<file path="src/rtl/cam_pkg.sv">
// Shared types and constants for the camera capture path test-pattern source.
package cam_pkg;

    localparam int unsigned PIX_W = 12;
    localparam int unsigned CNT_W = 11;

    // Raster generator states
    typedef enum logic [1:0] {
        ST_IDLE   = 2'd0,
        ST_VBLANK = 2'd1,
        ST_ACTIVE = 2'd2,
        ST_HBLANK = 2'd3
    } state_e;

    // Pattern selection, as presented on iMODE
    typedef enum logic [1:0] {
        MODE_SOLID = 2'd0,
        MODE_RAMP  = 2'd1,
        MODE_BARS  = 2'd2,
        MODE_NOISE = 2'd3
    } mode_e;

    // Noise source: Fibonacci LFSR x^12+x^6+x^4+x+1, taps on bits 11,5,3,0
    localparam logic [PIX_W-1:0] LFSR_SEED = 12'hACE;
    localparam logic [PIX_W-1:0] LFSR_TAPS = 12'h829;

    // One LFSR shift: feedback is the parity of the tapped bits
    function automatic logic [PIX_W-1:0] lfsr_step(input logic [PIX_W-1:0] s);
        return {s[PIX_W-2:0], ^(s & LFSR_TAPS)};
    endfunction

endpackage

</file>
<file path="src/rtl/bayer_pattern_gen.sv">
// Combinational pixel pattern for one raster position.
// Mode 3 is LFSR noise only when BAYER_GEN_LFSR_EN is defined; otherwise it repeats the solid level.
module bayer_pattern_gen
    import cam_pkg::*;
#(
    parameter int unsigned H_ACTIVE = 1280
) (
    input  mode_e            mode,
    input  logic [CNT_W-1:0] x,
    input  logic [CNT_W-1:0] y,
    input  logic [PIX_W-1:0] level,
`ifdef BAYER_GEN_LFSR_EN
    input  logic [PIX_W-1:0] lfsr,
`endif
    output logic [PIX_W-1:0] pix_c
);

    // Eight bars across the active width; guard tiny widths from a zero divisor
    localparam int unsigned BAR_W = (H_ACTIVE >= 8) ? (H_ACTIVE / 8) : 1;

    logic [2:0] bar;
    logic       site_on;

    // Bar colour {R,G,B} = bar index, sampled through the Bayer site of (x,y)
    always_comb begin
        bar = 3'(x / CNT_W'(BAR_W));
        case ({y[0], x[0]})
            2'b00:   site_on = bar[1];
            2'b01:   site_on = bar[2];
            2'b10:   site_on = bar[0];
            default: site_on = bar[1];
        endcase
    end

    // Pattern select
    always_comb begin
        pix_c = '0;
        case (mode)
            MODE_SOLID: pix_c = level;
            MODE_RAMP:  pix_c = PIX_W'({1'b0, x} + {1'b0, y});
            MODE_BARS:  pix_c = site_on ? {PIX_W{1'b1}} : '0;
`ifdef BAYER_GEN_LFSR_EN
            MODE_NOISE: pix_c = lfsr;
`else
            MODE_NOISE: pix_c = level;
`endif
            default:    pix_c = level;
        endcase
    end

endmodule

</file>
<file path="src/rtl/bayer_stream_gen.sv">
// Raw Bayer test-pattern raster source matching the CCD capture stage output format.
// Optional feature macro: BAYER_GEN_LFSR_EN (mode 3 becomes LFSR noise).
module bayer_stream_gen
    import cam_pkg::*;
#(
    parameter int unsigned H_ACTIVE = 1280,
    parameter int unsigned V_ACTIVE = 960,
    parameter int unsigned H_BLANK  = 160,
    parameter int unsigned V_BLANK  = 2000
) (
    input  logic             iCLK,
    input  logic             iRST,
    input  logic             iRUN,
    input  logic [1:0]       iMODE,
    input  logic [PIX_W-1:0] iLEVEL,
    output logic [PIX_W-1:0] oDATA,
    output logic             oDVAL,
    output logic [CNT_W-1:0] oX_Cont,
    output logic [CNT_W-1:0] oY_Cont,
    output logic             oFVAL,
    output logic [31:0]      oFrame_Cont
);

    localparam int unsigned BLK_MAX = (V_BLANK > H_BLANK) ? V_BLANK : H_BLANK;
    localparam int unsigned BLK_W   = $clog2(BLK_MAX + 1);
    localparam int unsigned FC_W    = 32;

    state_e             state_q, state_d;
    logic [BLK_W-1:0]   blk_q, blk_d;
    logic [CNT_W-1:0]   x_q, x_d;
    logic [CNT_W-1:0]   y_q, y_d;
    mode_e              mode_q, mode_d;
    logic [PIX_W-1:0]   level_q, level_d;
    logic [FC_W-1:0]    frame_q, frame_d;
    logic [PIX_W-1:0]   data_q, data_d;
    logic               dval_q, dval_d;
    logic               fval_q, fval_d;
    logic [PIX_W-1:0]   pix_c;

    // Next state, counters and per-frame pattern latch
    always_comb begin
        state_d = state_q;
        blk_d   = blk_q;
        x_d     = x_q;
        y_d     = y_q;
        mode_d  = mode_q;
        level_d = level_q;
        frame_d = frame_q;
        case (state_q)
            ST_IDLE: begin
                if (iRUN) begin
                    state_d = ST_VBLANK;
                    blk_d   = '0;
                end
            end
            ST_VBLANK: begin
                if (blk_q == BLK_W'(V_BLANK - 1)) begin
                    state_d = ST_ACTIVE;
                    blk_d   = '0;
                    x_d     = '0;
                    y_d     = '0;
                    mode_d  = mode_e'(iMODE);
                    level_d = iLEVEL;
                end else begin
                    blk_d = blk_q + BLK_W'(1);
                end
            end
            ST_ACTIVE: begin
                if (x_q == CNT_W'(H_ACTIVE - 1)) begin
                    state_d = ST_HBLANK;
                    x_d     = '0;
                    blk_d   = '0;
                end else begin
                    x_d = x_q + CNT_W'(1);
                end
            end
            ST_HBLANK: begin
                if (blk_q == BLK_W'(H_BLANK - 1)) begin
                    blk_d = '0;
                    if (y_q != CNT_W'(V_ACTIVE - 1)) begin
                        y_d     = y_q + CNT_W'(1);
                        state_d = ST_ACTIVE;
                    end else begin
                        y_d     = '0;
                        frame_d = frame_q + FC_W'(1);
                        state_d = iRUN ? ST_VBLANK : ST_IDLE;
                    end
                end else begin
                    blk_d = blk_q + BLK_W'(1);
                end
            end
            default: state_d = ST_IDLE;
        endcase
    end

`ifdef BAYER_GEN_LFSR_EN
    logic [PIX_W-1:0] lfsr_q, lfsr_d;

    // Noise state: seeded as row 0 starts, one step after every active pixel
    always_comb begin
        lfsr_d = lfsr_q;
        if (state_q == ST_VBLANK && state_d == ST_ACTIVE) begin
            lfsr_d = LFSR_SEED;
        end else if (state_q == ST_ACTIVE) begin
            lfsr_d = lfsr_step(lfsr_q);
        end
    end

    // Noise state register
    always_ff @(posedge iCLK or negedge iRST) begin
        if (!iRST) begin
            lfsr_q <= '0;
        end else begin
            lfsr_q <= lfsr_d;
        end
    end
`endif

    bayer_pattern_gen #(
        .H_ACTIVE (H_ACTIVE)
    ) u_pattern (
        .mode   (mode_d),
        .x      (x_d),
        .y      (y_d),
        .level  (level_d),
`ifdef BAYER_GEN_LFSR_EN
        .lfsr   (lfsr_d),
`endif
        .pix_c  (pix_c)
    );

    // Outputs follow the next state so they line up with it after the edge
    always_comb begin
        dval_d = (state_d == ST_ACTIVE);
        fval_d = dval_d || (state_d == ST_HBLANK && y_d != CNT_W'(V_ACTIVE - 1));
        data_d = dval_d ? pix_c : '0;
    end

    // State, counter and output registers
    always_ff @(posedge iCLK or negedge iRST) begin
        if (!iRST) begin
            state_q <= ST_IDLE;
            blk_q   <= '0;
            x_q     <= '0;
            y_q     <= '0;
            mode_q  <= MODE_SOLID;
            level_q <= '0;
            frame_q <= '0;
            data_q  <= '0;
            dval_q  <= 1'b0;
            fval_q  <= 1'b0;
        end else begin
            state_q <= state_d;
            blk_q   <= blk_d;
            x_q     <= x_d;
            y_q     <= y_d;
            mode_q  <= mode_d;
            level_q <= level_d;
            frame_q <= frame_d;
            data_q  <= data_d;
            dval_q  <= dval_d;
            fval_q  <= fval_d;
        end
    end

    assign oDATA       = data_q;
    assign oDVAL       = dval_q;
    assign oX_Cont     = x_q;
    assign oY_Cont     = y_q;
    assign oFVAL       = fval_q;
    assign oFrame_Cont = frame_q;

endmodule
</file>
<file path="config.mk">
export PLATFORM = ihp-sg13g2
export DESIGN_NAME = bayer_stream_gen
export DESIGN_NICKNAME = d
export VERILOG_FILES = /design/src/rtl/cam_pkg.sv /design/src/rtl/bayer_pattern_gen.sv /design/src/rtl/bayer_stream_gen.sv
export SDC_FILE = /design/constraint.sdc
export NUM_CORES = 1
export LEC_CHECK = 0
export ABC_CLOCK_PERIOD_IN_PS = 2170
export BUFFER_PORTS_ARGS = -buffer_cell sg13g2_buf_1
export CORE_ASPECT_RATIO = 1.1
export CORE_MARGIN = 20
export CORE_UTILIZATION = 40
export CTS_CLUSTER_DIAMETER = 40
export DETAILED_ROUTE_END_ITERATION = 16
export SLEW_MARGIN = 20
export SYNTH_ARGS = -nofsm -noshare
export SYNTH_HDL_FRONTEND = slang
export SYNTH_HIERARCHICAL = 1
export SYNTH_SLANG_ARGS = --single-unit
</file>
<file path="constraint.sdc">
create_clock -name iCLK -period 2.17 [get_ports iCLK]
set_input_delay 0.217 -clock iCLK [delete_from_list [all_inputs] [get_ports iCLK]]
set_output_delay 0.217 -clock iCLK [all_outputs]
set_load 0.05 [all_outputs]
</file>
==> summary.md, run 1 <==
| Metric | Value |
|---|---|
| Result of the run | `finished, violations left` |
| Violations in the final reports | `max-fanout violations, negative setup slack` |
| Clock Pin Slew Worst Setup and Hold Paths | `30 ps` |
| Startpoint-to-endpoint class of the critical path | `flip-flop to flip-flop` |
| Tap cell count | `0` |
| Startpoint of the worst hold path | `iLEVEL[5]` |
| Number of standard cells after synthesis | `682` |
| Clock Tree Root | `sg13g2_buf_8` |
| Power per standard cell area | `341 nW/µm²` |
| Type of destination of the critical path | `flip-flop` |
| Area share of xor/xnor cells in the synthesized design | `8.24%` |
| Final Hold Violating Endpoints | `0` |
| Logic depth of the worst register-to-register path | `15` |
| R2R Setup Slk | `-20 ps` |
| Simple-gate area share of the yosys netlist | `25.1%` |
| Final ANT Viol Nets | `0` |
| Required time of the critical path | `2350 ps` |
| Setup repair after global routing missed its margin | `true` |
| H-tree depth | `4` |
| Placer's final routability congestion estimate | `0.504` |
| Hold buffer count at CTS | `0` |
| Relative max-transition margin | `86.0%` |
| Metal2 routed wirelength after detailed routing | `13,000 µm` |
| Core Area | `25,900 µm²` |
| Setup violation total in the final timing report | `6` |
| Drt via density | `5.78` |
| Layout Area Growth over Synthesis | `24.2%` |
| Sink count of the clock tree | `95` |
| HP Class | `primary input to flip-flop` |
| Clk Latency, worst-skew pair | `290 ps` |
| Total Power Consumption | `4.54 mW` |
| Standard cell area after detailed placement | `12,300 µm²` |
| Cells taking the most area after synthesis | `sg13g2_dfrbpq_1, sg13g2_o21ai_1, sg13g2_xnor2_1` |
| Most used cell, CP | `sg13g2_and2_1` |
| Sequential cell area fraction in the yosys report | `43.3%` |
| Number of top-level pins | `85` |
| Number of port buffers | `84` |
| Worst-case setup margin in the final layout | `-19.6 ps` |
| Worst-case vdd ir drop | `8430 µV` |
| Worst Hold Path Cells | `2` |
| First-pass GRT wire length | `34,900 µm` |
| Worst-margin pin slew | `351 ps` |
| Distinct cell type count after synthesis | `35` |
| CP max-delay cell | `sg13g2_a221oi_1` |
| Initial cell density of the core | `41.4%` |
| Antenna Diode Count | `0` |
| Worst reg2reg endpoint | `oDATA[10]$_DFF_PN0_` |
| HPWL reported at the end of detailed placement | `17,700 µm` |
| Placement row count | `44` |
| Portion of netlist area occupied by mux cells | `3.04%` |
| Via total after detailed routing | `5,504` |
| Critical Path Fanout Max | `4` |
| Fillers | `1,512` |
| Terminating pin of the worst hold path | `level_q[5]$_DFF_PN0_` |
| Vias in the first global route | `5,420` |
| Total congestion overflow | `0` |
| Clock Tree Buf Depth | `2` |
| Type of element launching the critical path | `flip-flop` |
| Metal4 layer wire length in the routed design | `503 µm` |
| Post-Route WL | `22,200 µm` |
| Cell taking the most area after synthesis | `sg13g2_dfrbpq_1` |
| Register Area | `4670 µm²` |
| Launch instance of the worst register-to-register path | `blk_q[4]$_DFFE_PN0P_` |
| Final-report max-slew violation count | `0` |
| Max-fanout violation count | `1` |
| Die area | `41,600 µm²` |
| Metal3 layer wire length in the routed design | `8730 µm` |
| Post-Synthesis Cell Area | `10,700 µm²` |
| Worst path cell trace | `nand2b_1 > nor3_2 > and2_2 > nor2_2 > buf_2 > o21ai_1 > o21ai_1 > a22oi_1 > or3_1 > and2_1 > a221oi_1 > mux2_1 > nor4_2 > and2_1 > and2_1` |
| Final Core Density | `51.4%` |
| Ys Warns | `4` |
| Share of the synthesized area in compound gates (AO/OA/AOI/OAI) | `12.8%` |
| Part of the cycle the worst path needs | `101%` |
| Setup clock skew after layout | `4.61 ps` |
| Number of remaining DRC errors | `0` |
| Initial antenna violation count | `0` |
| Number of detailed-route iterations in the first pass | `4` |
| Pin count of the biggest net entering global routing | `17` |
| Width of the die | `196 µm` |
| Total nets after synthesis | `699` |
| Area of the multi-input gates | `5350 µm²` |
| Main combinational cell family by area after synthesis | `simple AND/OR/NAND/NOR gates` |
| Largest stage delay, worst path | `240 ps` |
| Final min period | `2190 ps` |
| TritonCTS clock tree | `done` |
| Clock buffers created by TritonCTS | `17` |
| Number of synthesized register bits | `95` |
| Proportion of netlist area held by the largest area contributor | `43.3%` |
| Fraction of layout cells with a size suffix above 1 | `10.1%` |
| Mean cell area of the mapped netlist | `15.7 µm²` |
| Total non-filler cell area in the finished layout | `13,300 µm²` |
| Die H | `212 µm` |
| Total Routing Usage GR | `7.12%` |
| Average wire per standard cell | `23.4 µm` |
| Cell leakage power | `857 nW` |
| Nets | `956` |
| Main flop type after synthesis | `sg13g2_dfrbpq_1` |
| Arrival time of data at the critical path endpoint | `2370 ps` |
| Drt initial violations | `267` |
| Maximum clock frequency | `457 MHz` |
| Maximum capacitance violations | `0` |
cell type report:
class	count	area share [%]
timing repair buffer	283	16.6
clock buffer	31	6.38
sequential	95	35.0
multi-input combinational	497	40.1
clock inverter	1	0.0408
inverter	45	1.84
how the worst max path moves through the flow:
stage	from	endpoint	slack, ps	cells past startpoint
finish	blk_q[4]$_DFFE_PN0P_	oDATA[10]$_DFF_PN0_	-20	15
global route	blk_q[9]$_DFFE_PN0P_	oDATA[4]$_DFF_PN0_	-220	17
CTS	blk_q[4]$_DFFE_PN0P_	oDATA[3]$_DFF_PN0_	-9	18
detailed placement	blk_q[8]$_DFFE_PN0P_	oDATA[3]$_DFF_PN0_	-50	17
global placement	state_q[0]$_DFF_PN0_	oDATA[3]$_DFF_PN0_	-50	18
floorplan	blk_q[0]$_DFFE_PN0P_	oDATA[9]$_DFF_PN0_	-130	18
stage by stage:
stage          TNS [ps]  cells  hold slack (ps)  setup slack, ps
4_1_cts           -14.7    944              121            -8.91
2_1_floorplan     -1060    682              301             -128
6_report          -47.6    952              138            -19.6
5_1_grt           -2190    952              125             -223
3_5_place_dp       -279    905              268            -49.6
3_3_place_gp       -233    905              265            -46.9
Yosys cell counts (10+ instances only):
master	n
sg13g2_a22oi_1	11
sg13g2_and2_1	30
sg13g2_inv_1	45
sg13g2_xnor2_1	39
sg13g2_nand4_1	18
sg13g2_nand3_1	24
sg13g2_nand2b_1	10
sg13g2_mux2_1	18
sg13g2_a21oi_1	32
sg13g2_dfrbpq_1	95
sg13g2_a21o_1	12
sg13g2_o21ai_1	65
sg13g2_a221oi_1	14
sg13g2_nor3_2	11
sg13g2_xor2_1	22
sg13g2_nor4_1	13
sg13g2_buf_1	21
sg13g2_nand2_1	50
sg13g2_nor2_1	63
sg13g2_nor3_1	15
sequential cells by signal, indices dropped and copies added, names as in the netlist:
signal	count
state_q	2
oDATA	12
oFVAL	1
oDVAL	1
level_q	12
mode_q	2
oFrame_Cont	32
oX_Cont	11
oY_Cont	11
blk_q	11
cell families (layout without fill, tap and decap cells):
group,after synthesis,count (layout)
compound gates,135,135
xor+xnor,61,61
buf+inv,90,360
flops,95,95
mux,18,18
simple gates,283,283
per-layer routing:
metal / vias up / GRT usage (%) / share of wire [%]
Metal3: 116 / 10.0 / 39
Metal2: 2435 / 19.6 / 58
Metal5: - / 0 / 0
Metal4: 0 / 0 / 2.3
Metal1: 2953 / - / -
where the power goes:
group          switching [mW]  total, mW  internal, mW
Combinational           0.175      0.321         0.146
Sequential             0.0348       2.50          2.47
Clock                   0.541       1.72          1.18
Total                   0.751       4.54          3.79
what timing repair did:
| action | CTS | global route |
|---|---|---|
| pin swaps | 9 | 13 |
| setup endpoints to repair | 11 | 12 |
| setup buffers | 7 | 8 |
| resized for setup | 8 | 11 |
worst max-delay path, delay by kind of cell (launching register included):
family | cells | cell delay [ps]
compound gates | 4 | 570
buf+inv | 1 | 130
flops | 1 | 200
mux | 1 | 230
simple gates | 9 | 940
placed cells by master (no fill, tap or decap), drive strengths merged:
cell,instances
a21oi,33
nand3b,7
mux2,18
a22oi,11
or4,3
nor2b,11
xor2,22
nand3,24
nand4,18
nand2,50
buf,314
or3,6
a221oi,14
nand2b,10
and2,30
xnor2,39
and4,6
dfrbpq,95
inv,46
nor4,19
o21ai,65
and3,4
a21o,12
nor3,26
nor2,64
or2,5
No activity file was read; power rests on OpenSTA's default activity.
==> inputs of run 2 (changes only) <==
ABC_AREA = 1   (was default)
==> run 2 against run 1 <==
Effect of this change: the run still ends with max-fanout violations, negative setup slack unresolved; worst hold slack lost 12 ps; via count shrank 6.3%; wire length decreased by 5.4%; count of clock-buffer cells in the layout is the same.
==> summary.md, run 2 <==
| Metric | Value |
|---|---|
| Result of the run | `finished, violations left` |
| Violations in the final reports | `max-fanout violations, negative setup slack` |
| Fraction of layout cells with a size suffix above 1 | `12.4%` |
| Max-fanout violation count | `1` |
| Proportion of netlist area held by the largest area contributor | `50.3%` |
| Final min period | `2570 ps` |
| Largest stage delay, worst path | `190 ps` |
| Main flop type after synthesis | `sg13g2_dfrbpq_1` |
| Fillers | `1,256` |
| Total Routing Usage GR | `7.66%` |
| Highest-count cells in the layout ignoring fill and taps | `sg13g2_buf_1, sg13g2_nand2_1, sg13g2_dfrbpq_1` |
| Post-Route WL | `21,100 µm` |
| Most common cell after layout, fill and taps aside | `sg13g2_buf_1` |
| First-pass GRT wire length | `32,300 µm` |
| Number of synthesized register bits | `95` |
| Metal4 layer wire length in the routed design | `1230 µm` |
| TritonCTS clock tree | `done` |
| Arrival time of data at the critical path endpoint | `2740 ps` |
| Part of the cycle the worst path needs | `119%` |
| Metal2 routed wirelength after detailed routing | `12,100 µm` |
| Final-report max-slew violation count | `0` |
| Setup TNS | `-8210 ps` |
| Initial cell density of the core | `41.3%` |
| Setup violation total in the final timing report | `26` |
| Setup WS pre-CTS | `-282 ps` |
| Power per standard cell area | `328 nW/µm²` |
| Initial antenna violation count | `0` |
| Clk Latency, worst-skew pair | `300 ps` |
| CP max-delay cell | `sg13g2_dfrbpq_2` |
| Ys Warns | `4` |
| Largest register FFs | `32` |
| H-tree depth | `4` |
| Topmost layer with routed signal wires | `Metal5` |
| Final ANT Viol Nets | `0` |
| Metal3 layer wire length in the routed design | `7710 µm` |
| Drt initial violations | `266` |
| Placed Instances | `853` |
| Critical Path Fanout Max | `8` |
| Most instantiated cells after synthesis | `sg13g2_nand2_1, sg13g2_dfrbpq_1, sg13g2_inv_1, sg13g2_nor2_1, sg13g2_nand3_1` |
| Setup repair after global routing missed its margin | `true` |
| Average wire per standard cell | `21.8 µm` |
| Startpoint-to-endpoint class of the critical path | `flip-flop to flip-flop` |
| Via total after detailed routing | `5,157` |
| Setup clock skew after layout | `5.62 ps` |
| HPWL reported at the end of detailed placement | `15,900 µm` |
| Cell taking the most area after synthesis | `sg13g2_dfrbpq_1` |
| Width of the die | `185 µm` |
| Pin count of the biggest net entering global routing | `17` |
| Sequential cell area fraction in the yosys report | `50.3%` |
| Cell leakage power | `675 nW` |
| Layout Area Growth over Synthesis | `37.1%` |
| Total nets after synthesis | `635` |
| Nets | `971` |
| Antenna Diode Count | `0` |
| Clock buffers created by TritonCTS | `17` |
| Most used cell, CP | `sg13g2_buf_1` |
| Tap cell count | `0` |
| Number of standard cells in the layout, taps in and fillers out | `967` |
| Clock Tree Root | `sg13g2_buf_8` |
| Number of standard cells after synthesis | `618` |
| Vias in the first global route | `4,991` |
| Final Hold Violating Endpoints | `0` |
| Distinct cell type count after synthesis | `30` |
| Placer's final routability congestion estimate | `0.475` |
| Die area | `36,900 µm²` |
| Number of top-level pins | `85` |
| Worst-margin pin slew | `264 ps` |
| Post-Synthesis Cell Area | `9250 µm²` |
| Required time of the critical path | `2340 ps` |
| Number of port buffers | `84` |
| Die H | `199 µm` |
| Maximum clock frequency | `389 MHz` |
| Type of destination of the critical path | `flip-flop` |
| HP Class | `primary input to flip-flop` |
| Sink count of the clock tree | `95` |
| Mean cell area of the mapped netlist | `15.0 µm²` |
| Relative max-transition margin | `89.5%` |
| Total congestion overflow | `0` |
| Core Area | `22,400 µm²` |
| Drt via density | `5.33` |
| Type of element launching the critical path | `flip-flop` |
| Number of remaining DRC errors | `0` |
| Number of detailed-route iterations in the first pass | `4` |
| Cells taking the most area after synthesis | `sg13g2_dfrbpq_1, sg13g2_nand2_1, sg13g2_inv_1` |
| Top-count cell post-synth | `sg13g2_nand2_1` |
| Worst-case vdd ir drop | `6560 µV` |
| Placement row count | `41` |
| Fin Hold WS | `126 ps` |
| Worst-case setup margin in the final layout | `-402 ps` |
| Clock Pin Slew Worst Setup and Hold Paths | `30 ps` |
| Clock Tree Buf Depth | `2` |
| Maximum capacitance violations | `0` |
-- run 2: cell families (layout without fill, tap and decap cells) --
logic type      Yosys count  in the layout  synth area share [%]
simple gates            314            314                  29.2
buf+inv                  99            448                  5.98
flops                    95             95                  50.3
compound gates           63             63                  6.57
xor+xnor                 33             33                  5.18
mux                      14             14                  2.75
-- run 2: layout make-up --
cell class / count / area [µm²] / area share [%]
Clock buffer: 31 / 851 / 6.71
Clock inverter: 1 / 5.44 / 0.0429
Inverter: 94 / 528 / 4.16
Multi-Input combinational cell: 424 / 4210 / 33.2
Sequential cell: 95 / 4660 / 36.8
Timing Repair Buffer: 322 / 2420 / 19.1
-- run 2: where the power goes --
part | switching, mW | internal, mW | total (mW)
sequential | 0.00213 | 2.35 | 2.36
clock | 0.553 | 1.18 | 1.73
combinational | 0.0417 | 0.0294 | 0.0712
-- run 2: path summary, 6_finish.rpt --
| path | startpoint | endpoint | slack, ps | cells past startpoint |
|---|---|---|---|---|
| min reg2reg | oFrame_Cont[31]$_DFFE_PN0P_ | oFrame_Cont[31]$_DFFE_PN0P_ | 290 | 2 |
| max in group asynchronous | iRST | oDATA[3]$_DFF_PN0_ | 1370 | 3 |
| min | iLEVEL[7] | level_q[7]$_DFF_PN0_ | 130 | 2 |
| max | oX_Cont[1]$_DFF_PN0_ | oDATA[1]$_DFF_PN0_ | -400 | 32 |
| min in group asynchronous | iRST | oFrame_Cont[27]$_DFFE_PN0P_ | 250 | 1 |
| max reg2reg | oX_Cont[1]$_DFF_PN0_ | oDATA[1]$_DFF_PN0_ | -400 | 32 |
-- run 2: metal layers --
layer / global-route usage, % / vias to the layer above
Metal1: - / 2757
Metal2: 21.5 / 2218
Metal3: 10.1 / 180
Metal4: 0.454 / 2
Metal5: 0 / -
-- run 2: critical path, delay by kind of cell, from the launching register on --
kind / cells / cell delay [ps]
flip-flops: 1 / 190
buffers and inverters: 10 / 660
AO/OA/AOI/OAI: 2 / 250
AND/OR/NAND/NOR: 20 / 1330
-- run 2: what timing repair did --
action,4_1_cts,5_1_grt
hold buffers,0,0
setup buffers,54,38
gates resized for setup,15,35
endpoints found under the setup margin,12,38
cloned,0,0
pin swaps,12,34
-- run 2: through the flow --
step	power, mW	utilization [%]	area, µm²
floorplan	2.41	-	9300
global placement	2.45	49.3	11000
detailed placement	2.45	49.3	11000
CTS	4.19	55.2	12400
global route	4.26	56.6	12700
finish	4.16	56.6	12700
==> inputs of run 3 (changes only) <==
CELL_PAD_IN_SITES_DETAIL_PLACEMENT = 2   (was default)
CELL_PAD_IN_SITES_GLOBAL_PLACEMENT = 2   (was default)
CORE_UTILIZATION = 33   (was 40)
PLACE_DENSITY_LB_ADDON = 0.1   (was default)
==> run 3 against run 2 <==
Effect of this change: die area up 17%; cell count is 2.3% higher; highest routed layer is now Metal4; worst setup slack worse by 230 ps; the run still ends with max-fanout violations, negative setup slack unresolved.
==> summary.md, run 3 (synthesis results as in run 2) <==
| Metric | Value |
|---|---|
| Result of the run | `finished, violations left` |
| Violations in the final reports | `max-fanout violations, negative setup slack` |
| Switching share of power | `14.8%` |
| Placer's final routability congestion estimate | `0.504` |
| Highest-count cells in the layout ignoring fill and taps | `sg13g2_buf_1, sg13g2_nand2_1, sg13g2_dfrbpq_1` |
| Part of the cycle the worst path needs | `129%` |
| Setup violation total in the final timing report | `16` |
| Relative max-transition margin | `88.4%` |
| Clk Latency, worst-skew pair | `300 ps` |
| Via total after detailed routing | `5,320` |
| Number of top-level pins | `85` |
| Worst-case vdd ir drop | `7140 µV` |
| Total Routing Usage GR | `8.42%` |
| Required time of the critical path | `2350 ps` |
| Launch instance of the worst register-to-register path | `oX_Cont[1]$_DFF_PN0_` |
| Most used cell, CP | `sg13g2_buf_1` |
| Antenna Diode Count | `0` |
| Total non-filler cell area in the finished layout | `12,900 µm²` |
| Pin count of the biggest net entering global routing | `17` |
| Core Area | `27,100 µm²` |
| Logic depth of the worst register-to-register path | `33` |
| Type of element launching the critical path | `flip-flop` |
| Largest stage delay, worst path | `190 ps` |
| Final Core Density | `47.4%` |
| Topmost layer with routed signal wires | `Metal4` |
| Layout Area Growth over Synthesis | `39.0%` |
| Startpoint of the worst hold path | `iLEVEL[6]` |
| Number of standard cells in the layout, taps in and fillers out | `989` |
| Number of port buffers | `84` |
| Total congestion overflow | `0` |
| Clock Power Share | `41.9%` |
| Setup WS pre-CTS | `-478 ps` |
| Cell leakage power | `927 nW` |
| HP Class | `primary input to flip-flop` |
| Number of remaining DRC errors | `0` |
| CP max-delay cell | `sg13g2_dfrbpq_2` |
| Clock Tree Root | `sg13g2_buf_8` |
| Fin Hold WS | `125 ps` |
| Terminating pin of the worst hold path | `level_q[6]$_DFF_PN0_` |
| Worst-case setup margin in the final layout | `-633 ps` |
| Metal4 layer wire length in the routed design | `589 µm` |
| Nets | `993` |
| Largest register FFs | `32` |
| Maximum clock frequency | `357 MHz` |
| Final Hold Violating Endpoints | `0` |
| Fillers | `1,862` |
| Die area | `43,000 µm²` |
| Beginning of the critical path | `oX_Cont[1]$_DFF_PN0_` |
| Worst Hold Path Cells | `2` |
| HPWL reported at the end of detailed placement | `19,800 µm` |
| Post-Route WL | `26,900 µm` |
| Relative contribution of sequential cells to total power | `56.3%` |
| Critical Path Fanout Max | `2` |
| Startpoint-to-endpoint class of the critical path | `flip-flop to flip-flop` |
| Die H | `216 µm` |
| Type of destination of the critical path | `flip-flop` |
| Final min period | `2800 ps` |
| Hold buffer count at CTS | `0` |
| Clock buffers created by TritonCTS | `17` |
| Initial antenna violation count | `0` |
| First-pass GRT wire length | `40,700 µm` |
| Drt initial violations | `257` |
| Design internal power | `3.56 mW` |
| Switching pwr | `0.620 mW` |
| Maximum capacitance violations | `0` |
| Fraction of layout cells with a size suffix above 1 | `13.3%` |
| Tap cell count | `0` |
| H-tree depth | `4` |
| Initial cell density of the core | `34.1%` |
| Placed Instances | `870` |
| R2R Setup Slk | `-630 ps` |
| Most common cell after layout, fill and taps aside | `sg13g2_buf_1` |
| Worst reg2reg endpoint | `oDATA[6]$_DFF_PN0_` |
| Clock Pin Slew Worst Setup and Hold Paths | `30 ps` |
| Width of the die | `200 µm` |
| Average wire per standard cell | `27.2 µm` |
| Sink count of the clock tree | `95` |
| Setup clock skew after layout | `5.91 ps` |
| Worst-margin pin slew | `290 ps` |
| Placement row count | `45` |
| Max-fanout violation count | `1` |
| Setup repair after global routing missed its margin | `true` |
| Power per standard cell area | `326 nW/µm²` |
| Number of detailed-route iterations in the first pass | `4` |
| Clock Tree Buf Depth | `2` |
| Final ANT Viol Nets | `0` |
| Standard cell area after detailed placement | `11,100 µm²` |
| Final-report max-slew violation count | `0` |
| Arrival time of data at the critical path endpoint | `2990 ps` |
| Metal2 routed wirelength after detailed routing | `16,800 µm` |
| Vias in the first global route | `5,735` |
| Combinational share of power | `1.7%` |
| TritonCTS clock tree | `done` |
| Drt via density | `5.38` |
| Metal3 layer wire length in the routed design | `9560 µm` |
[run 3: changes by cell type in the layout (fill, tap and decap cells not counted), sizes merged]
cell and change:
buf +22
[run 3: routing by layer]
layer	vias up	GRT usage, %
Metal3	57	10.6
Metal5	-	0
Metal2	2451	24.5
Metal4	0	0.272
Metal1	2812	-
[run 3: worst max path at each step]
stage | slack [ps] | depth (start not counted) | endpoint
after CTS | -350 | 30 | oDATA[1]$_DFF_PN0_
after global placement | -250 | 28 | oDATA[7]$_DFF_PN0_
after detailed placement | -480 | 28 | oDATA[1]$_DFF_PN0_
final | -630 | 33 | oDATA[6]$_DFF_PN0_
after floorplan | -200 | 26 | oDATA[8]$_DFF_PN0_
after global routing | -830 | 33 | oDATA[6]$_DFF_PN0_
[run 3: repair_timing]
item / 4_1_cts / 5_1_grt
pin swaps: 14 / 23
setup endpoints to repair: 21 / 27
gates resized for setup: 23 / 38
setup buffers: 61 / 36
[run 3: final cells by class]
| cell class | instances | area (µm²) | area share (%) |
|---|---|---|---|
| repair buffers | 344 | 2590 | 20.1 |
| clock buffers | 31 | 851 | 6.62 |
| clock inverters | 1 | 5.44 | 0.0424 |
| flip-flops and latches | 95 | 4660 | 36.3 |
| inverters | 94 | 532 | 4.14 |
| multi-input cells | 424 | 4210 | 32.8 |
[run 3: through the flow]
| step | power (mW) | TNS [ps] |
|---|---|---|
| after floorplan | 2.41 | -2170 |
| after global placement | 2.45 | -2850 |
| after detailed placement | 2.45 | -5790 |
| after CTS | 4.22 | -4050 |
| after global routing | 4.31 | -11990 |
| final | 4.18 | -6900 |
[run 3: critical path, delay by kind of cell (launching register included)]
family / cells / cell delay (ps)
compound gates: 2 / 160
flops: 1 / 190
simple gates: 13 / 960
buf+inv: 18 / 1400
[run 3: power by group through the flow]
stage	logic [mW]	clock network [mW]	registers, mW
6_report	0.0731	1.75	2.36
5_1_grt	0.0823	1.87	2.36
4_1_cts	0.0743	1.79	2.36
3_5_place_dp	0.0731	0	2.38
3_3_place_gp	0.0711	0	2.38
2_1_floorplan	0.0280	0	2.38
